**src/rtl/router_output_arbiter_if.sv**
```systemverilog
// Bundle between the router input ports, the output channel and the output arbiter.
interface router_output_arbiter_if #(
  parameter int NUM_PORTS  = 5,
  parameter int DATA_WIDTH = 64
);
  logic                            polarity;
  logic                            blocked;
  logic [NUM_PORTS-1:0]            req;
  logic [NUM_PORTS*DATA_WIDTH-1:0] data_in;
  logic [NUM_PORTS-1:0]            grant;
  logic                            out_valid;
  logic [DATA_WIDTH-1:0]           data_out;

  modport master (
    output polarity, blocked, req, data_in,
    input  grant, out_valid, data_out
  );

  modport slave (
    input  polarity, blocked, req, data_in,
    output grant, out_valid, data_out
  );
endinterface

```
**src/rtl/router_output_arbiter.sv**
```systemverilog
// Round-robin output arbiter for one mesh-router output channel, with a separate
// fairness pointer per virtual channel and a one-cycle registered grant.
module router_output_arbiter #(
  parameter int NUM_PORTS  = 5,
  parameter int DATA_WIDTH = 64
) (
  input logic                    clk,
  input logic                    reset,
  router_output_arbiter_if.slave bus
);
  localparam int              PW   = (NUM_PORTS > 1) ? $clog2(NUM_PORTS) : 1;
  localparam logic [PW-1:0]   LAST = PW'(NUM_PORTS - 1);

  logic [NUM_PORTS-1:0][DATA_WIDTH-1:0] flit;
  logic [NUM_PORTS-1:0]                 elig;
  logic [NUM_PORTS-1:0]                 grant_q;
  logic                                 out_valid_q;
  logic [DATA_WIDTH-1:0]                data_q;
  logic [PW-1:0]                        ptr_vc1, ptr_vc0, ptr;
  logic [PW-1:0]                        idx, win, win_nxt;
  logic                                 found, take;

  // A port granted last cycle is masked so a still-held request is not regranted.
  for (genvar p = 0; p < NUM_PORTS; p++) begin : g_port
    assign flit[p] = bus.data_in[p*DATA_WIDTH +: DATA_WIDTH];
    assign elig[p] = bus.req[p] & (flit[p][DATA_WIDTH-1] == bus.polarity) & ~grant_q[p];
  end

  assign ptr = bus.polarity ? ptr_vc1 : ptr_vc0;

  always_comb begin
    found = 1'b0;
    win   = '0;
    idx   = '0;
    for (int k = 0; k < NUM_PORTS; k++) begin
      idx = PW'((int'(ptr) + k) % NUM_PORTS);
      if (!found && elig[idx]) begin
        found = 1'b1;
        win   = idx;
      end
    end
  end

  assign take    = found & ~bus.blocked;
  assign win_nxt = (win == LAST) ? '0 : win + 1'b1;

  always_ff @(posedge clk) begin
    if (reset) begin
      grant_q     <= '0;
      out_valid_q <= 1'b0;
      data_q      <= '0;
      ptr_vc1     <= '0;
      ptr_vc0     <= '0;
    end else begin
      grant_q     <= '0;
      out_valid_q <= 1'b0;
      data_q      <= '0;
      if (take) begin
        grant_q[win] <= 1'b1;
        out_valid_q  <= 1'b1;
        data_q       <= flit[win];
        if (bus.polarity) ptr_vc1 <= win_nxt;
        else              ptr_vc0 <= win_nxt;
      end
    end
  end

  assign bus.grant     = grant_q;
  assign bus.out_valid = out_valid_q;
  assign bus.data_out  = data_q;
endmodule
```
**src/flat_wrapper.sv**
```systemverilog
// flat-port wrapper written by rule: the top's interface ports become plain ports
module router_output_arbiter_flat 
#(
  parameter int NUM_PORTS  = 5,
  parameter int DATA_WIDTH = 64
)
  (clk, reset, bus_polarity, bus_blocked, bus_req, bus_data_in, bus_grant, bus_out_valid, bus_data_out);
  router_output_arbiter_if #(.NUM_PORTS(NUM_PORTS), .DATA_WIDTH(DATA_WIDTH)) bus_i ();
  input logic clk;
  input logic reset;
  input wire logic [$bits(bus_i.polarity)-1:0] bus_polarity;
  input wire logic [$bits(bus_i.blocked)-1:0] bus_blocked;
  input wire logic [$bits(bus_i.req)-1:0] bus_req;
  input wire logic [$bits(bus_i.data_in)-1:0] bus_data_in;
  output wire logic [$bits(bus_i.grant)-1:0] bus_grant;
  output wire logic [$bits(bus_i.out_valid)-1:0] bus_out_valid;
  output wire logic [$bits(bus_i.data_out)-1:0] bus_data_out;
  assign bus_i.polarity = bus_polarity;
  assign bus_i.blocked = bus_blocked;
  assign bus_i.req = bus_req;
  assign bus_i.data_in = bus_data_in;
  assign bus_grant = bus_i.grant;
  assign bus_out_valid = bus_i.out_valid;
  assign bus_data_out = bus_i.data_out;
  router_output_arbiter #(.NUM_PORTS(NUM_PORTS), .DATA_WIDTH(DATA_WIDTH)) u_core (.clk(clk), .reset(reset), .bus(bus_i));
endmodule
```
**config.mk**
```make
export PLATFORM = ihp-sg13g2
export DESIGN_NAME = router_output_arbiter_flat
export DESIGN_NICKNAME = d
export VERILOG_FILES = /design/src/rtl/router_output_arbiter_if.sv /design/src/rtl/router_output_arbiter.sv /design/src/flat_wrapper.sv
export SDC_FILE = /design/constraint.sdc
export NUM_CORES = 1
export LEC_CHECK = 0
export ABC_AREA = 0
export BUFFER_PORTS_ARGS = -buffer_cell sg13g2_buf_2
export CAP_MARGIN = 20
export CORE_ASPECT_RATIO = 0.5
export CORE_MARGIN = 35
export CORE_UTILIZATION = 44
export DETAILED_ROUTE_END_ITERATION = 7
export PLACE_DENSITY = 0.77
export SLEW_MARGIN = 20
export SYNTH_ARGS = -nofsm -noshare
export SYNTH_HDL_FRONTEND = slang
export SYNTH_SLANG_ARGS = --single-unit
export TNS_END_PERCENT = 5
```
**constraint.sdc**
```tcl
create_clock -name clk -period 2 [get_ports clk]
set_clock_uncertainty 0.15 [all_clocks]
set_input_delay 0.1 -clock clk [delete_from_list [all_inputs] [get_ports clk]]
set_output_delay 0.1 -clock clk [all_outputs]
set_load 0.01 [all_outputs]
```
**ihp-sg13g2_excerpts/config.mk**
```make
# From ihp-sg13g2/config.mk (excerpt)
# A value set with ?= is a default, which the design's own settings replace.
export DONT_USE_CELLS += \
sg13g2_lgcp_1 \
sg13g2_sighold \
sg13g2_slgcp_1 \
sg13g2_dfrbp_2
export MIN_ROUTING_LAYER    ?= Metal2
export MAX_ROUTING_LAYER    ?= Metal5
```
**ihp-sg13g2_excerpts/tech.lef**
```lef
# From ihp-sg13g2/lef/sg13g2_tech.lef (excerpt)
LAYER Metal2
  TYPE ROUTING ;
  DIRECTION VERTICAL ;
  PITCH 0.48 ;
  WIDTH 0.20 ;
END Metal2
LAYER Metal3
  TYPE ROUTING ;
  DIRECTION HORIZONTAL ;
  PITCH 0.42 ;
  WIDTH 0.20 ;
END Metal3
LAYER Metal4
  TYPE ROUTING ;
  DIRECTION VERTICAL ;
  PITCH 0.48 ;
  WIDTH 0.20 ;
END Metal4
LAYER Metal5
  TYPE ROUTING ;
  DIRECTION HORIZONTAL ;
  PITCH 0.42 ;
  WIDTH 0.20 ;
END Metal5
# From ihp-sg13g2/lef/sg13g2_stdcell.lef (excerpt)
SITE CoreSite
  CLASS CORE ;
  SIZE 0.48 BY 3.78 ;
END CoreSite
```
**ihp-sg13g2_excerpts/setRC.tcl**
```tcl
# From ihp-sg13g2/setRC.tcl (excerpt)
# Resistance in kohm and capacitance in pF, per um of wire. Final timing uses extracted values instead.
set_layer_rc -layer Metal2 -resistance 2.53519E-03 -capacitance 1.69121E-04
set_layer_rc -layer Metal3 -resistance 1.54329E-03 -capacitance 1.82832E-04
set_layer_rc -layer Metal4 -resistance 6.31424E-04 -capacitance 1.66454E-04
set_layer_rc -layer Metal5 -resistance 6.84051E-04 -capacitance 8.57431E-05
set_wire_rc -signal -resistance 2.07259E-03 -capacitance 1.73072E-04
set_wire_rc -clock -resistance 2.48603E-03 -capacitance 1.44812E-04
```
**ihp-sg13g2_excerpts/cells.lib**
```liberty
/* Parts of the Liberty data used for synthesis and timing (excerpt, values as in the source).
   Cells: for some kinds of gate, the type with the most total area after synthesis (run 1). It also
   covers part of the worst setup path after synthesis (run 1). Delay tables are given for some arcs
   of that path, cut to the rows and columns near its slews and loads. Of an arc's conditions, only
   those that set its delay on the path are kept. Other cells, attributes and tables are omitted. */
/* ihp-sg13g2/lib/sg13g2_stdcell_typ_1p20V_25C.lib */
library (sg13g2_stdcell_typ_1p20V_25C) {
  delay_model : table_lookup;
  capacitive_load_unit (1,pf);
  leakage_power_unit : "1pW";
  time_unit : "1ns";
  voltage_unit : "1V";
  nom_temperature : 25;
  nom_voltage : 1.2;
  operating_conditions (sg13g2_stdcell_typ_1p20V_25C) {
    process : 1;
    temperature : 25;
    voltage : 1.2;
  }
  lu_table_template (TIMING_DELAY_7x7ds1) {
    variable_1 : input_net_transition;
    variable_2 : total_output_net_capacitance;
  }
  cell (sg13g2_a221oi_1) {
    area : 14.5152;
    pin (Y) {
      direction : "output";
      function : "!((A1*A2)+(B1*B2)+C1)";
      timing () {
        related_pin : "A2";
        timing_sense : negative_unate;
        timing_type : combinational;
        when : "(A1 * !B1 * !B2 * !C1)";
        cell_fall (TIMING_DELAY_7x7ds1) {
          index_1 ("0.0186, 0.0966, 0.174");
          index_2 ("0.001, 0.0234");
          values ( \
            "0.0552026, 0.155315", \
            "0.0883934, 0.192661", \
            "0.112074, 0.226075" \
          );
        }
      }
    }
    pin (A1) {
      direction : "input";
      capacitance : 0.00296655;
      rise_capacitance : 0.00294125;
      fall_capacitance : 0.00299185;
    }
    pin (A2) {
      direction : "input";
      capacitance : 0.00300247;
      rise_capacitance : 0.00305076;
      fall_capacitance : 0.00295419;
    }
    pin (B1) {
      direction : "input";
      capacitance : 0.00292453;
      rise_capacitance : 0.00291621;
      fall_capacitance : 0.00293285;
    }
    pin (B2) {
      direction : "input";
      capacitance : 0.00302059;
      rise_capacitance : 0.00308525;
      fall_capacitance : 0.00295594;
    }
    pin (C1) {
      direction : "input";
      capacitance : 0.0028559;
      rise_capacitance : 0.00293337;
      fall_capacitance : 0.00277843;
    }
  }
  cell (sg13g2_a22oi_1) {
    area : 10.8486;
    cell_leakage_power : 138.865;
    pin (Y) {
      direction : "output";
      function : "!((A1*A2)+(B1*B2))";
    }
    pin (A1) {
      direction : "input";
      capacitance : 0.00310361;
      rise_capacitance : 0.00308057;
      fall_capacitance : 0.00312665;
    }
    pin (A2) {
      direction : "input";
      capacitance : 0.00309569;
      rise_capacitance : 0.00314706;
      fall_capacitance : 0.00304433;
    }
    pin (B1) {
      direction : "input";
      capacitance : 0.00303787;
      rise_capacitance : 0.00317505;
      fall_capacitance : 0.0029007;
    }
    pin (B2) {
      direction : "input";
      capacitance : 0.00301539;
      rise_capacitance : 0.00307879;
      fall_capacitance : 0.002952;
    }
  }
  cell (sg13g2_buf_2) {
    area : 9.072;
    pin (X) {
      direction : "output";
      function : "A";
      timing () {
        related_pin : "A";
        timing_sense : positive_unate;
        timing_type : combinational;
        cell_rise (TIMING_DELAY_7x7ds1) {
          index_1 ("0.0186, 0.0966");
          index_2 ("0.001, 0.0468");
          values ( \
            "0.0560683, 0.126202", \
            "0.0935084, 0.164723" \
          );
        }
      }
    }
    pin (A) {
      direction : "input";
      capacitance : 0.00261926;
      rise_capacitance : 0.002663;
      fall_capacitance : 0.00257552;
    }
  }
  cell (sg13g2_dfrbpq_1) {
    area : 48.9888;
    cell_leakage_power : 510.516;
    pin (Q) {
      direction : "output";
      function : "IQ";
      timing () {
        related_pin : "CLK";
        timing_sense : non_unate;
        timing_type : rising_edge;
        cell_rise (TIMING_DELAY_7x7ds1) {
          index_1 ("0.0186, 0.0966");
          index_2 ("0.001, 0.0234");
          values ( \
            "0.156312, 0.221556", \
            "0.193883, 0.259702" \
          );
        }
      }
    }
    pin (CLK) {
      direction : "input";
      capacitance : 0.00276968;
      rise_capacitance : 0.00296935;
      fall_capacitance : 0.00253673;
    }
    pin (D) {
      direction : "input";
      capacitance : 0.00141962;
      rise_capacitance : 0.00140953;
      fall_capacitance : 0.00142972;
    }
    pin (RESET_B) {
      direction : "input";
      capacitance : 0.00508666;
      rise_capacitance : 0.00509659;
      fall_capacitance : 0.00507838;
    }
    ff (IQ,IQN) {
      clear : "RESET_B'";
      clocked_on : "CLK";
      next_state : "D";
    }
  }
  cell (sg13g2_mux2_1) {
    area : 18.144;
    pin (X) {
      direction : "output";
      function : "(!S*A0)+(S*A1)";
      timing () {
        related_pin : "S";
        timing_sense : negative_unate;
        timing_type : combinational;
        when : "(A0 * !A1)";
        cell_fall (TIMING_DELAY_7x7ds1) {
          index_1 ("0.0186, 0.0966");
          index_2 ("0.001, 0.0234, 0.039");
          values ( \
            "0.138607, 0.204684, 0.240811", \
            "0.171992, 0.237997, 0.274246" \
          );
        }
      }
    }
    pin (A0) {
      direction : "input";
      capacitance : 0.00278055;
      rise_capacitance : 0.00282301;
      fall_capacitance : 0.00273808;
    }
    pin (A1) {
      direction : "input";
      capacitance : 0.00288461;
      rise_capacitance : 0.0029269;
      fall_capacitance : 0.00284232;
    }
    pin (S) {
      direction : "input";
      capacitance : 0.00505031;
      rise_capacitance : 0.00509659;
      fall_capacitance : 0.00500403;
    }
  }
  cell (sg13g2_nor2_2) {
    area : 10.8864;
    pin (Y) {
      direction : "output";
      function : "!(A+B)";
      timing () {
        related_pin : "B";
        timing_sense : negative_unate;
        timing_type : combinational;
        cell_rise (TIMING_DELAY_7x7ds1) {
          index_1 ("0.0186, 0.0966");
          index_2 ("0.001, 0.0234");
          values ( \
            "0.0310609, 0.0993172", \
            "0.0515849, 0.133242" \
          );
        }
      }
    }
    pin (A) {
      direction : "input";
      capacitance : 0.00580332;
      rise_capacitance : 0.0057576;
      fall_capacitance : 0.00584904;
    }
    pin (B) {
      direction : "input";
      capacitance : 0.00560432;
      rise_capacitance : 0.00575112;
      fall_capacitance : 0.00545751;
    }
  }
  cell (sg13g2_nor3_1) {
    area : 9.072;
    cell_leakage_power : 95.0841;
    pin (Y) {
      direction : "output";
      function : "!(A+B+C)";
    }
    pin (A) {
      direction : "input";
      capacitance : 0.00301098;
      rise_capacitance : 0.00297013;
      fall_capacitance : 0.00305182;
    }
    pin (B) {
      direction : "input";
      capacitance : 0.00302226;
      rise_capacitance : 0.00301265;
      fall_capacitance : 0.00303188;
    }
    pin (C) {
      direction : "input";
      capacitance : 0.00289876;
      rise_capacitance : 0.00297618;
      fall_capacitance : 0.00282134;
    }
  }
  cell (sg13g2_or4_1) {
    area : 14.5152;
    pin (X) {
      direction : "output";
      function : "(A+B+C+D)";
      timing () {
        related_pin : "B";
        timing_sense : positive_unate;
        timing_type : combinational;
        cell_fall (TIMING_DELAY_7x7ds1) {
          index_1 ("0.0966, 0.174");
          index_2 ("0.001, 0.0234, 0.039");
          values ( \
            "0.207851, 0.294941, 0.336359", \
            "0.227657, 0.315357, 0.35701" \
          );
        }
      }
    }
    pin (A) {
      direction : "input";
      capacitance : 0.00258785;
      rise_capacitance : 0.00260102;
      fall_capacitance : 0.00257468;
    }
    pin (B) {
      direction : "input";
      capacitance : 0.00249715;
      rise_capacitance : 0.00253225;
      fall_capacitance : 0.00246206;
    }
    pin (C) {
      direction : "input";
      capacitance : 0.00246439;
      rise_capacitance : 0.00251537;
      fall_capacitance : 0.00241342;
    }
    pin (D) {
      direction : "input";
      capacitance : 0.00238229;
      rise_capacitance : 0.00248657;
      fall_capacitance : 0.00227801;
    }
  }
}
```
The excerpt's cells in the synthesized netlist (run 1)
{"lib_cell": "dfrbpq_1", "count": 76, "total_area_um2": 3723.1}
{"lib_cell": "a22oi_1", "count": 141, "total_area_um2": 1529.7}
{"lib_cell": "nor3_1", "count": 141, "total_area_um2": 1279.2}
{"lib_cell": "mux2_1", "count": 67, "total_area_um2": 1215.6}
{"lib_cell": "buf_2", "count": 44, "total_area_um2": 399.2}
{"lib_cell": "a221oi_1", "count": 6, "total_area_um2": 87.1}
{"lib_cell": "or4_1", "count": 3, "total_area_um2": 43.5}
{"lib_cell": "nor2_2", "count": 3, "total_area_um2": 32.7}
{"lib_cell": "types not in the excerpt (32)", "count": 546, "total_area_um2": 5214.6}
{"lib_cell": "all cells", "count": 1027, "total_area_um2": 13524.7}

Cell delays on the worst setup path before layout (run 1)
Ideal clock, no wire load.
{"block": "synth_launch", "path_type": "register to register", "launch_clock_arrival_ns": 0.0000}
{"lib_cell": "dfrbpq_1", "arc": "CLK to Q", "edge_in_out": "rise to rise", "input_transition_ns": 0.0000, "output_load_pF": 0.0027, "cell_delay_ns": 0.1522, "out_arrival_ns": 0.1522}
{"lib_cell": "buf_2", "arc": "A to X", "edge_in_out": "rise to rise", "input_transition_ns": 0.0235, "output_load_pF": 0.0172, "cell_delay_ns": 0.0832, "out_arrival_ns": 0.2354}
{"lib_cell": "mux2_1", "arc": "A0 to X", "edge_in_out": "rise to rise", "input_transition_ns": 0.0465, "output_load_pF": 0.0138, "cell_delay_ns": 0.1301, "out_arrival_ns": 0.3655}
{"lib_cell": "nor2b_2", "arc": "B_N to Y", "edge_in_out": "rise to rise", "input_transition_ns": 0.0730, "output_load_pF": 0.0184, "cell_delay_ns": 0.1564, "out_arrival_ns": 0.5219}
{"lib_cell": "a221oi_1", "arc": "A2 to Y", "edge_in_out": "rise to fall", "input_transition_ns": 0.0937, "output_load_pF": 0.0112, "cell_delay_ns": 0.1347, "out_arrival_ns": 0.6566}
{"lib_cell": "or4_1", "arc": "B to X", "edge_in_out": "fall to fall", "input_transition_ns": 0.1150, "output_load_pF": 0.0029, "cell_delay_ns": 0.2200, "out_arrival_ns": 0.8766}
{"lib_cell": "a22oi_1", "arc": "B1 to Y", "edge_in_out": "fall to rise", "input_transition_ns": 0.0421, "output_load_pF": 0.0172, "cell_delay_ns": 0.1628, "out_arrival_ns": 1.0394}
{"lib_cell": "nor3_2", "arc": "B to Y", "edge_in_out": "rise to fall", "input_transition_ns": 0.1819, "output_load_pF": 0.0116, "cell_delay_ns": 0.0911, "out_arrival_ns": 1.1304}
{"lib_cell": "a21o_1", "arc": "A1 to X", "edge_in_out": "fall to fall", "input_transition_ns": 0.0600, "output_load_pF": 0.0026, "cell_delay_ns": 0.1124, "out_arrival_ns": 1.2428}
{"lib_cell": "buf_2", "arc": "A to X", "edge_in_out": "fall to fall", "input_transition_ns": 0.0278, "output_load_pF": 0.0112, "cell_delay_ns": 0.0791, "out_arrival_ns": 1.3219}
{"lib_cell": "nor2_2", "arc": "B to Y", "edge_in_out": "fall to rise", "input_transition_ns": 0.0308, "output_load_pF": 0.0140, "cell_delay_ns": 0.0752, "out_arrival_ns": 1.3971}
{"lib_cell": "buf_8", "arc": "A to X", "edge_in_out": "rise to rise", "input_transition_ns": 0.0768, "output_load_pF": 0.0485, "cell_delay_ns": 0.1029, "out_arrival_ns": 1.5000}
{"lib_cell": "buf_4", "arc": "A to X", "edge_in_out": "rise to rise", "input_transition_ns": 0.0396, "output_load_pF": 0.0510, "cell_delay_ns": 0.1231, "out_arrival_ns": 1.6230}
{"lib_cell": "mux2_1", "arc": "S to X", "edge_in_out": "rise to fall", "input_transition_ns": 0.0670, "output_load_pF": 0.0028, "cell_delay_ns": 0.1645, "out_arrival_ns": 1.7876}
{"lib_cell": "a21o_1", "arc": "A2 to X", "edge_in_out": "fall to fall", "input_transition_ns": 0.0341, "output_load_pF": 0.0014, "cell_delay_ns": 0.1080, "out_arrival_ns": 1.8956}
{"block": "synth_capture", "t_arrival_ns": 1.8956, "required_ns": 1.7310, "setup_slack_ns": -0.1646}

==> flow_summary_export.csv, run 1 <==
group,metric,value,unit
floorplan,die_height,194,µm
global_routing,grt-busiest-layer,"Metal2",
placed_design,hpwl,49.3,mm
global_routing,grt-ovfl-total,0,
timing,finalCriticalPeriod,2.65,ns
global_routing,use_metal4,5.62,%
setup_path,setup.reg_to_reg.worst_slack,-0.65,ns
timing,worst_slew_margin_rel,87.4,%
min_path,startpoint_of_the_tightest_hold_check_path,"bus_data_in[268]",
pwr,power-per-cell-area,600,nW/µm²
pwr,total_power,15.2,mW
setup_path,cp.arrival,2.68,ns
final_layout,finalNetCount,2289,
global_routing,gr_usage_total,15.0,%
min_path,min_path_type,"input pin to flop",
synth,synth_seq_area_share,27.5,%
setup_path,timing.rr.start,"u_core.ptr_vc1[0]$_SDFFE_PP0P_",
outcome,violated_checks,"fanout limit, setup timing",
setup_path,rr_endpoint,"u_core.bus.data_out[33]$_SDFF_PP0_",
drt,postRouteWirelength,79.7,mm
timing,layout_setup_ws,-0.648,ns
clock_network,cts.reportedPaths.clkPinSlew,0.03,ns
timing,tightest_slew,0.316,ns
synth,synth_register_bits,76,
min_path,hold-path-cell-count,6,
clock_network,cts_max_path_buffers,2,
synth,netlist_area,13500,µm²
final_layout,num_antenna_cells,0,
drt,drt_pre_antenna_iters,5,
synth,netlist.area_leader.share,27.5,%
final_layout,multi_input_area,8070,µm²
floorplan,rows,32,
drt,drt.antenna.violating_nets,0,
drt,route.detailed.drc,0,
clock_network,clk-insertion-delay-late,0.30,ns
drt,wl_per_cell,40.6,µm
placed_design,routabilityCongestion,0.591,
floorplan,ios,399,
synth,yosys_warnings,1,
final_layout,final-seq-area,3730,µm²
clock_network,htree_levels,4,
synth,ys_dominant_reg_cell,"sg13g2_dfrbpq_1",
timing,grt_setup_unrepaired,"yes",
setup_path,critPathRequiredTime,2.03,ns
pwr,cellLeakagePower,619,nW
floorplan,die-area,61700,µm²
drt,route.detailed.vias_per_inst,6.94,
timing,fmax,378,MHz
min_path,holdPathEnd,"u_core.bus.data_out[12]$_SDFF_PP0_",
global_routing,grt_pass1_vias,12000,
drt,first_drt_iteration_drcs,1606,
synth,syn_inst,1027,
clock_network,cts_made_buffers,17,
outcome,status,"finished, violations left",
setup_path,cp_max_fo,8,
synth,synthDistinctLibCells,40,
clock_network,cts-root-buf,"sg13g2_buf_8",
final_layout,fraction_of_layout_cells_with_a_size_suffix_above_1,34.8,%
floorplan,coreArea,30000,µm²
final_layout,areaGrowthSynthToFinish,86.8,%
setup_path,crit_type,"flop to flop",
synth,synth_top_cells_by_area,"sg13g2_dfrbpq_1 28%, sg13g2_a22oi_1 11%, sg13g2_nor3_1 9.5%, sg13g2_mux2_1 9.0%, sg13g2_a21o_1 6.6%",
clock_network,clock_tree_from_tritoncts,"done",
timing,hold_viol,0,
setup_path,worst_r2r_path_depth,16,
timing,number_of_max_fanout_violations_in_the_final_report,1,
floorplan,floorplan.initialDensity,45.2,%
pwr,max-vdd-ir-drop,22.6,mV
global_routing,grt_use_metal2,41.2,%
timing,setup-violations-final,76,
setup_path,cp-end-kind,"flop",
global_routing,maximum_number_of_pins_on_one_net_before_global_route_repair,17,
global_routing,initial_antenna_violation_count,0,
placed_design,port_buffers,398,
run,drv_cap,0,
drt,num_vias,13600,
global_routing,globalRoutemetal3Util,16.8,%
synth,synth_top_area_cell,"sg13g2_dfrbpq_1",
floorplan,tapCellCount,0,
timing,final-max-slew-violation-count,0,
setup_path,element_type_at_the_critical_path_start,"flop",
floorplan,fp.dieW,318,µm
final_layout,fillCellCount,914,
final_layout,post_route_core_utilization,84.3,%
global_routing,grt_pass1_wl,103,mm
synth,post_synth.cell_area_avg,13.2,µm²
clock_network,cts_sinks,76,
timing,final.period_utilization,132,%
-- flip-flops by register name (all words and copies together) (netlist names) --
register,cells
u_core.ptr_vc1,3
u_core.bus.data_out,64
u_core.ptr_vc0,3
u_core.bus.out_valid,1
u_core.bus.grant,5
-- power by group --
part | internal (mW) | switching [mW]
registers | 3.00 | 0.167
logic | 5.15 | 5.02
clock network | 1.20 | 0.620
total | 9.35 | 5.81
-- worst max-delay path: stages (launching register included) --
cell and delay (ns):
sg13g2_dfrbpq_2 0.19, sg13g2_mux2_2 0.19, sg13g2_nor2b_2 0.13, sg13g2_buf_1 0.09, sg13g2_o21ai_1 0.15, sg13g2_nand3_1 0.19, sg13g2_buf_4 0.14, sg13g2_a22oi_1 0.15
sg13g2_buf_2 0.15, sg13g2_nor4_2 0.06, sg13g2_buf_2 0.10, sg13g2_buf_8 0.10, sg13g2_buf_1 0.15, sg13g2_nor3_1 0.17, sg13g2_a22oi_1 0.13, sg13g2_a22oi_1 0.16
sg13g2_a21o_1 0.14
-- placed cells by master (no fill, tap or decap), types with 9 or more instances in the layout --
cell                  synthesis  final
sg13g2_a21o_1                70     69
sg13g2_a21oi_1               17     13
sg13g2_a22oi_1              141    141
sg13g2_and2_1                12     11
sg13g2_buf_1                 32    147
sg13g2_buf_16                 7     27
sg13g2_buf_2                 44    478
sg13g2_buf_4                 13     25
sg13g2_buf_8                 15     62
sg13g2_dfrbpq_1              76     72
sg13g2_dlygate4sd3_1          0    228
sg13g2_inv_1                133    137
sg13g2_mux2_1                67     64
sg13g2_nand2_1               77     77
sg13g2_nand2b_1              11      9
sg13g2_nand3_1               10     10
sg13g2_nor2_1                13     10
sg13g2_nor3_1               141     88
sg13g2_nor3_2                 3     56
sg13g2_o21ai_1               83     83
sg13g2_tiehi                  1     76
-- synthesized netlist by cell type, types with 2 or more instances --
| master | count |
|---|---|
| sg13g2_dfrbpq_1 | 76 |
| sg13g2_buf_4 | 13 |
| sg13g2_a21o_1 | 70 |
| sg13g2_a21oi_1 | 17 |
| sg13g2_nor3_1 | 141 |
| sg13g2_or3_1 | 2 |
| sg13g2_nor4_1 | 4 |
| sg13g2_xnor2_1 | 5 |
| sg13g2_buf_1 | 32 |
| sg13g2_nand3b_1 | 6 |
| sg13g2_a221oi_1 | 6 |
| sg13g2_o21ai_1 | 83 |
| sg13g2_nand4_1 | 3 |
| sg13g2_buf_8 | 15 |
| sg13g2_and3_1 | 2 |
| sg13g2_nand2b_1 | 11 |
| sg13g2_nor2_1 | 13 |
| sg13g2_nand3_1 | 10 |
| sg13g2_and3_2 | 2 |
| sg13g2_buf_2 | 44 |
| sg13g2_or2_1 | 7 |
| sg13g2_and2_1 | 12 |
| sg13g2_nor2b_1 | 7 |
| sg13g2_or4_1 | 3 |
| sg13g2_nor3_2 | 3 |
| sg13g2_a22oi_1 | 141 |
| sg13g2_nand2_1 | 77 |
| sg13g2_mux2_1 | 67 |
| sg13g2_buf_16 | 7 |
| sg13g2_nor2_2 | 3 |
| sg13g2_nor2b_2 | 2 |
| sg13g2_inv_1 | 133 |
| sg13g2_xor2_1 | 3 |
-- stage by stage --
stage | hold WS (ns) | instance area (µm²) | cells | setup WS (ns) | TNS [ns]
6_report | 0.0241 | 25300 | 1962 | -0.648 | -40.83
5_1_grt | 0.0174 | 25300 | 1962 | -0.702 | -45.37
4_1_cts | 0.000764 | 24600 | 1945 | -0.303 | -19.47
3_5_place_dp | 0.119 | 19200 | 1670 | -0.628 | -35.91
3_3_place_gp | 0.110 | 19200 | 1665 | -0.386 | -24.76
2_1_floorplan | 0.00272 | 14100 | 1102 | -0.121 | -7.21
-- what timing repair did --
action                     in CTS  in global routing
setup buffers                  27                 17
hold endpoints to repair       70                  0
setup endpoints to repair      75                 76
hold buffers                  228                  0
pin swaps                      46                 45
gates resized for setup        96                 85
-- cell families (layout without fill, tap and decap cells) --
kind of cell,Yosys count,after routing,share of synthesized area (%)
multiplexers,68,68,9.14
flip-flops,76,76,27.5
AND/OR/NAND/NOR,312,312,20.7
buffers and inverters,244,1104,16.4
AO/OA/AOI/OAI,318,318,25.3
XOR/XNOR,8,8,0.859
other,1,76,0.0537
-- worst max-delay path by stage --
stage                                   start                            endpoint  slack [ns]  cells past startpoint
3_3_place_gp                     bus_polarity   u_core.bus.data_out[8]$_SDFF_PP0_       -0.39                     15
5_1_grt        u_core.ptr_vc1[0]$_SDFFE_PP0P_  u_core.bus.data_out[33]$_SDFF_PP0_       -0.70                     16
6_report       u_core.ptr_vc1[0]$_SDFFE_PP0P_  u_core.bus.data_out[33]$_SDFF_PP0_       -0.65                     16
3_5_place_dp                     bus_polarity  u_core.bus.data_out[14]$_SDFF_PP0_       -0.63                     16
4_1_cts        u_core.ptr_vc1[2]$_SDFFE_PP0P_  u_core.bus.data_out[18]$_SDFF_PP0_       -0.30                     15
2_1_floorplan  u_core.ptr_vc0[0]$_SDFFE_PP0P_  u_core.bus.data_out[12]$_SDFF_PP0_       -0.12                     14
-- area by class of cell --
type / instances / area share [%]
repair buffers: 950 / 45.2
multi-input cells: 706 / 31.9
flip-flops and latches: 76 / 14.8
clock buffers: 17 / 2.97
inverters: 133 / 2.86
tie cells: 76 / 2.18
clock inverters: 4 / 0.0862
-- metal layers --
| metal | wire, µm | part of all wire [%] |
|---|---|---|
| Metal2 | 36500 | 46 |
| Metal3 | 24800 | 31 |
| Metal4 | 17900 | 22 |
| Metal5 | 509 | 0.64 |
Note: power is estimated with default switching activity, not from simulation.
==> run 2: changes to the inputs <==
--- a/config.mk
+++ b/config.mk
@@ -7,7 +7,6 @@
 export LEC_CHECK = 0
 export ABC_AREA = 0
 export BUFFER_PORTS_ARGS = -buffer_cell sg13g2_buf_2
-export CAP_MARGIN = 20
 export CORE_ASPECT_RATIO = 0.5
 export CORE_MARGIN = 35
 export CORE_UTILIZATION = 44
==> constraint.sdc (replaced) <==
create_clock -name clk -period 2 [get_ports clk]
set_clock_uncertainty 0.15 [all_clocks]
set_input_delay 0.1 -clock clk [delete_from_list [all_inputs] [get_ports clk]]
set_output_delay 0.1 -clock clk [all_outputs]
set_load 0.1 [all_outputs]
==> run 2 against run 1 <==
Net effect: the flow still finishes with violations (fanout limit, setup timing); via count down 1.4%; sequential share of layout area up 0.39 points; total power up 8.5%; flip-flop and latch count unchanged; routed wire length down 2.7%; worst hold slack worse by 0.0052 ns; worst setup slack better by 0.017 ns; critical path type unchanged; largest power group unchanged.
==> flow_summary_export.csv, run 2 (synthesized netlist as in run 1, its figures left out) <==
group,metric,value,unit
setup_path,cp_cell_sequence,"mux2_2 > nor2b_2 > buf_8 > buf_8 > o21ai_1 > nand3_1 > a22oi_1 > buf_2 > nor4_2 > buf_1 > nor3_2 > nand4_1 > buf_4 > buf_16 > buf_2 > a22oi_1 > a21o_1",
floorplan,floorplan.initialDensity,45.2,%
timing,layout_setup_ws,-0.631,ns
setup_path,element_type_at_the_critical_path_start,"flop",
floorplan,coreArea,30000,µm²
clock_network,cts-root-buf,"sg13g2_buf_8",
timing,total_neg_setup_slack,-38.10,ns
clock_network,clk-insertion-delay-late,0.30,ns
setup_path,cp.arrival,2.66,ns
drt,num_vias,13400,
final_layout,layout.cells.most_common,"sg13g2_buf_2",
global_routing,grt-busiest-layer,"Metal2",
drt,drt_pre_antenna_iters,4,
global_routing,maximum_number_of_pins_on_one_net_before_global_route_repair,17,
global_routing,grt_pass1_wl,100,mm
outcome,violated_checks,"fanout limit, setup timing",
timing,hold_viol,0,
drt,route.detailed.drc,0,
global_routing,use_metal4,5.72,%
clock_network,cts_max_path_buffers,2,
outcome,status,"finished, violations left",
run,drv_cap,0,
placed_design,port_buffers,398,
setup_path,critPathRequiredTime,2.03,ns
final_layout,finalNetCount,2286,
global_routing,grt_use_metal2,40.0,%
clock_network,htree_levels,4,
pwr,cellLeakagePower,633,nW
timing,hold_worst_slack,0.0188,ns
clock_network,cts_sinks,76,
timing,tightest_slew,0.274,ns
setup_path,critical-path-top-delay-family,"buffers and inverters",
timing,worst_slew_margin_rel,89.1,%
timing,setup-violations-final,75,
timing,final-max-slew-violation-count,0,
setup_path,crit_path_max_incr_delay,0.21,ns
global_routing,initial_antenna_violation_count,1,
placed_design,dp_cells,1679,
floorplan,fp.dieW,318,µm
clock_network,clock_tree_from_tritoncts,"done",
min_path,min_path_type,"input pin to flop",
setup_path,cp_slowest_cell,"sg13g2_a22oi_1",
floorplan,die_height,194,µm
floorplan,ios,399,
placed_design,hpwl,49.2,mm
floorplan,rows,32,
timing,fmax,380,MHz
placed_design,pre_cts_ws,-0.490,ns
drt,postRouteWirelength,77.5,mm
final_layout,largest_register_ffs,64,
global_routing,globalRoutemetal3Util,16.7,%
final_layout,areaGrowthSynthToFinish,82.4,%
final_layout,non_filler_instance_count_after_layout,1971,
setup_path,critical_path.n_buffers_inverters,7,
global_routing,gr_usage_total,14.8,%
timing,final.period_utilization,132,%
final_layout,fillCellCount,1005,
drt,drt.antenna.violating_nets,0,
timing,grt_setup_unrepaired,"yes",
setup_path,crit_type,"flop to flop",
timing,finalCriticalPeriod,2.63,ns
global_routing,grt_pass1_vias,11900,
global_routing,grt-ovfl-total,0,
timing,number_of_max_fanout_violations_in_the_final_report,1,
clock_network,cts_made_buffers,17,
floorplan,tapCellCount,0,
placed_design,routabilityCongestion,0.591,
pwr,max-vdd-ir-drop,27.8,mV
setup_path,cp_max_fo,8,
final_layout,fraction_of_layout_cells_with_a_size_suffix_above_1,30.9,%
drt,first_drt_iteration_drcs,1514,
final_layout,post_route_core_utilization,82.4,%
floorplan,die-area,61700,µm²
pwr,power-per-cell-area,666,nW/µm²
final_layout,commonest_cells_after_routing_fill_and_taps_aside,"460 x sg13g2_buf_2, 232 x sg13g2_dlygate4sd3_1, 183 x sg13g2_buf_1",
setup_path,cp-end-kind,"flop",
clock_network,cts.reportedPaths.clkPinSlew,0.03,ns
drt,route.detailed.vias_per_inst,6.81,
drt,wl_per_cell,39.3,µm
run 2: cell count changes in the layout (fill, tap and decap cells not counted), sizes merged:
| cell | before | now |
|---|---|---|
| buf | 739 | 743 |
| dlygate4sd3 | 228 | 232 |
| antennanp | 0 | 1 |
run 2: timing repair:
action	4_1_cts	5_1_grt
setup buffers	13	15
hold buffers	232	0
gates resized for setup	32	55
cloned	0	0
pin swaps	23	44
endpoints found under the setup margin	75	76
endpoints found under the hold margin	69	0
run 2: worst min-delay path: stages:
cell and delay, ns:
sg13g2_buf_2 0.06, sg13g2_inv_1 0.03, sg13g2_nor3_1 0.04, sg13g2_nand2_1 0.04, sg13g2_a22oi_1 0.07, sg13g2_a21o_1 0.09
run 2: through the flow:
| stage | power [mW] | cell area, µm² |
|---|---|---|
| after global routing | 16.9 | 24700 |
| final | 16.4 | 24700 |
| after floorplan | 9.70 | 14100 |
| after global placement | 12.6 | 19300 |
| after CTS | 15.2 | 24200 |
| after detailed placement | 12.9 | 19300 |
run 2: routing by layer:
| layer | wire, µm | part of all wire, % | vias up |
|---|---|---|---|
| Metal5 | 736 | 0.95 | - |
| Metal2 | 35600 | 46 | 6003 |
| Metal4 | 16900 | 22 | 105 |
| Metal3 | 24200 | 31 | 1854 |
| Metal1 | - | - | 5467 |
run 2: cell type report:
type                       instances  area (µm²)  share of cell area, %
tie                               76         552                   2.23
multi-input combinational        706        7720                   31.3
timing repair buffer             947       11100                   44.9
antenna                            1        5.44                 0.0221
clock inverter                     4        21.8                 0.0882
sequential                        76        3740                   15.2
inverter                         133         724                   2.93
clock buffer                      28         829                   3.36
run 2: final timing paths:
check / startpoint / endpoint / slack, ns / depth (start not counted)
max: u_core.ptr_vc0[0]$_SDFFE_PP0P_ / u_core.bus.data_out[24]$_SDFF_PP0_ / -0.63 / 17
min: bus_data_in[302] / u_core.bus.data_out[46]$_SDFF_PP0_ / 0.02 / 6
max reg2reg: u_core.ptr_vc0[0]$_SDFFE_PP0P_ / u_core.bus.data_out[24]$_SDFF_PP0_ / -0.63 / 17
min reg2reg: u_core.ptr_vc0[1]$_SDFFE_PP0P_ / u_core.ptr_vc0[1]$_SDFFE_PP0P_ / 0.22 / 2
run 2: power by group:
part	internal, mW	switching (mW)
registers	3.00	0.168
clock network	1.27	0.626
logic	4.66	6.72
total	8.93	7.51
==> run 3: changes to the inputs <==
--- a/config.mk
+++ b/config.mk
@@ -11,7 +11,7 @@
 export CORE_MARGIN = 35
 export CORE_UTILIZATION = 44
 export DETAILED_ROUTE_END_ITERATION = 7
-export PLACE_DENSITY = 0.77
+export PLACE_DENSITY = 0.74
 export SLEW_MARGIN = 20
 export SYNTH_ARGS = -nofsm -noshare
 export SYNTH_HDL_FRONTEND = slang
==> constraint.sdc (replaced) <==
create_clock -name clk -period 3.4 [get_ports clk]
set_clock_uncertainty 0.15 [all_clocks]
set_input_delay 0.17 -clock clk [delete_from_list [all_inputs] [get_ports clk]]
set_output_delay 0.17 -clock clk [all_outputs]
set_load 0.1 [all_outputs]
==> run 3 against run 2 <==
Net effect: the flow finishes with violations (fanout limit); combinational power fell by 55%; critical path type unchanged; highest routed layer unchanged; largest power group unchanged; largest cell class is now multi-input combinational cells; sequential share of layout area increased by 3.7 points; cell area is 20% lower.
==> flow_summary_export.csv, run 3 (synthesized netlist as in run 1, its figures left out) <==
group,metric,value,unit
timing,final.period_utilization,95.2,%
setup_path,timing.rr.start,"u_core.ptr_vc0[0]$_SDFFE_PP0P_",
setup_path,cp-startpoint,"u_core.ptr_vc0[0]$_SDFFE_PP0P_",
setup_path,critPathRequiredTime,3.42,ns
timing,finalCriticalPeriod,3.24,ns
outcome,violated_checks,"fanout limit",
clock_network,cts_made_buffers,17,
timing,fmax,309,MHz
timing,tightest_slew,0.322,ns
floorplan,coreArea,30000,µm²
timing,final-max-slew-violation-count,0,
setup_path,rr_endpoint,"u_core.bus.data_out[57]$_SDFF_PP0_",
setup_path,setup.reg_to_reg.worst_slack,0.16,ns
setup_path,worst_r2r_path_depth,15,
final_layout,commonest_cells_after_routing_fill_and_taps_aside,"412 x sg13g2_buf_2, 141 x sg13g2_a22oi_1, 140 x sg13g2_nor3_1",
final_layout,finalNetCount,1979,
placed_design,port_buffers,398,
drt,wl_metal3,18.7,mm
drt,num_vias,10200,
pwr,power-per-cell-area,404,nW/µm²
final_layout,largest_register_ffs,64,
timing,setup-violations-final,0,
setup_path,cp-end-kind,"flop",
floorplan,tapCellCount,0,
timing,hold_worst_slack,0.0170,ns
global_routing,maximum_number_of_pins_on_one_net_before_global_route_repair,17,
clock_network,clock_tree_from_tritoncts,"done",
min_path,min_path_type,"input pin to flop",
drt,detailroute.wirelength.metal4,4.34,mm
drt,route.detailed.vias_per_inst,6.16,
clock_network,clk-insertion-delay-late,0.30,ns
clock_network,cts.reportedPaths.clkPinSlew,0.03,ns
final_layout,layout.cells.most_common,"sg13g2_buf_2",
final_layout,non_filler_instance_count_after_layout,1652,
drt,postRouteWirelength,54.9,mm
timing,total_neg_setup_slack,0,ns
global_routing,initial_antenna_violation_count,0,
outcome,status,"finished, violations left",
drt,first_drt_iteration_drcs,801,
pwr,cellLeakagePower,780,nW
global_routing,grt_pass1_vias,9532,
timing,number_of_max_fanout_violations_in_the_final_report,1,
floorplan,rows,32,
clock_network,cts-root-buf,"sg13g2_buf_8",
setup_path,cp.arrival,3.26,ns
drt,wl_per_cell,33.2,µm
floorplan,ios,399,
clock_network,cts_sinks,76,
drt,route.detailed.drc,0,
floorplan,die-area,61700,µm²
timing,hold_viol,0,
pwr,max-vdd-ir-drop,6.19,mV
timing,grt_setup_unrepaired,"no",
setup_path,element_type_at_the_critical_path_start,"flop",
global_routing,grt_pass1_wl,75.9,mm
run,drv_cap,0,
clock_network,cts_max_path_buffers,2,
drt,routedLengthmetal2,31.7,mm
placed_design,hpwl,45.8,mm
final_layout,num_antenna_cells,0,
clock_network,htree_levels,4,
setup_path,crit_type,"flop to flop",
floorplan,floorplan.initialDensity,45.2,%
global_routing,grt-ovfl-total,0,
drt,drt_pre_antenna_iters,5,
placed_design,routabilityCongestion,0.602,
setup_path,cp_max_fo,8,
floorplan,die_height,194,µm
final_layout,areaGrowthSynthToFinish,45.6,%
floorplan,fp.dieW,318,µm
placed_design,dp_cells,1530,
setup_path,endpoint,"u_core.bus.data_out[57]$_SDFF_PP0_",
drt,drt.antenna.violating_nets,0,
global_routing,gr_usage_total,11.0,%
timing,worst_slew_margin_rel,87.2,%
final_layout,fraction_of_layout_cells_with_a_size_suffix_above_1,27.4,%
run 3: power by group:
part,switching (mW),internal [mW]
registers,0.0774,1.76
logic,3.28,1.81
clock network,0.327,0.707
total,3.68,4.27
run 3: metal layers:
metal	global-route usage (%)	share of wire (%)	vias to the layer above
Metal5	0	0.27	-
Metal4	0.884	7.9	21
Metal3	13.8	34	675
Metal2	31.6	58	4658
Metal1	-	-	4820
run 3: final cells by class:
| class | count | area (µm²) |
|---|---|---|
| fill | 1595 | 10300 |
| multi-input combinational | 706 | 7600 |
| timing repair buffer | 640 | 6330 |
| sequential | 76 | 3720 |
| clock buffer | 17 | 749 |
| inverter | 133 | 724 |
| tie | 76 | 552 |
| clock inverter | 4 | 21.8 |
run 3: worst min path at each step:
stage,startpoint,endpoint,depth (start not counted)
after global routing,bus_data_in[158],u_core.bus.data_out[30]$_SDFF_PP0_,3
after CTS,bus_data_in[98],u_core.bus.data_out[34]$_SDFF_PP0_,4
after floorplan,reset,u_core.ptr_vc0[2]$_SDFFE_PP0P_,1
after detailed placement,reset,u_core.ptr_vc0[2]$_SDFFE_PP0P_,2
after global placement,reset,u_core.ptr_vc0[2]$_SDFFE_PP0P_,2
final,bus_data_in[98],u_core.bus.data_out[34]$_SDFF_PP0_,4
run 3: timing repair:
item                       CTS  global route
setup endpoints to repair    0            21
setup buffers                0             6
gates resized for setup      0             5
hold endpoints to repair    65             3
hold buffers                91             4
run 3: worst max-delay path, cell delays in order (launching register included):
cell,delay (ns)
sg13g2_dfrbpq_1,0.24
sg13g2_mux2_1,0.21
sg13g2_nor2b_2,0.23
sg13g2_buf_1,0.20
sg13g2_a22oi_1,0.15
sg13g2_mux2_2,0.21
sg13g2_a221oi_1,0.25
sg13g2_buf_1,0.18
sg13g2_buf_1,0.17
sg13g2_buf_1,0.21
sg13g2_buf_1,0.19
sg13g2_nor3_1,0.08
sg13g2_a22oi_1,0.09
sg13g2_a22oi_1,0.08
sg13g2_a21o_1,0.12
sg13g2_dlygate4sd3_1,0.37
run 3: stage by stage:
step	total power, mW	area [µm²]	setup WS (ns)	utilization, %
after global routing	8.33	19700	0.00538	65.8
final	7.96	19700	0.163	65.8
after CTS	7.89	19600	0.110	65.3
after detailed placement	6.62	17300	0.404	57.8
after floorplan	5.67	14100	1.03	-
after global placement	6.53	17300	0.438	57.8
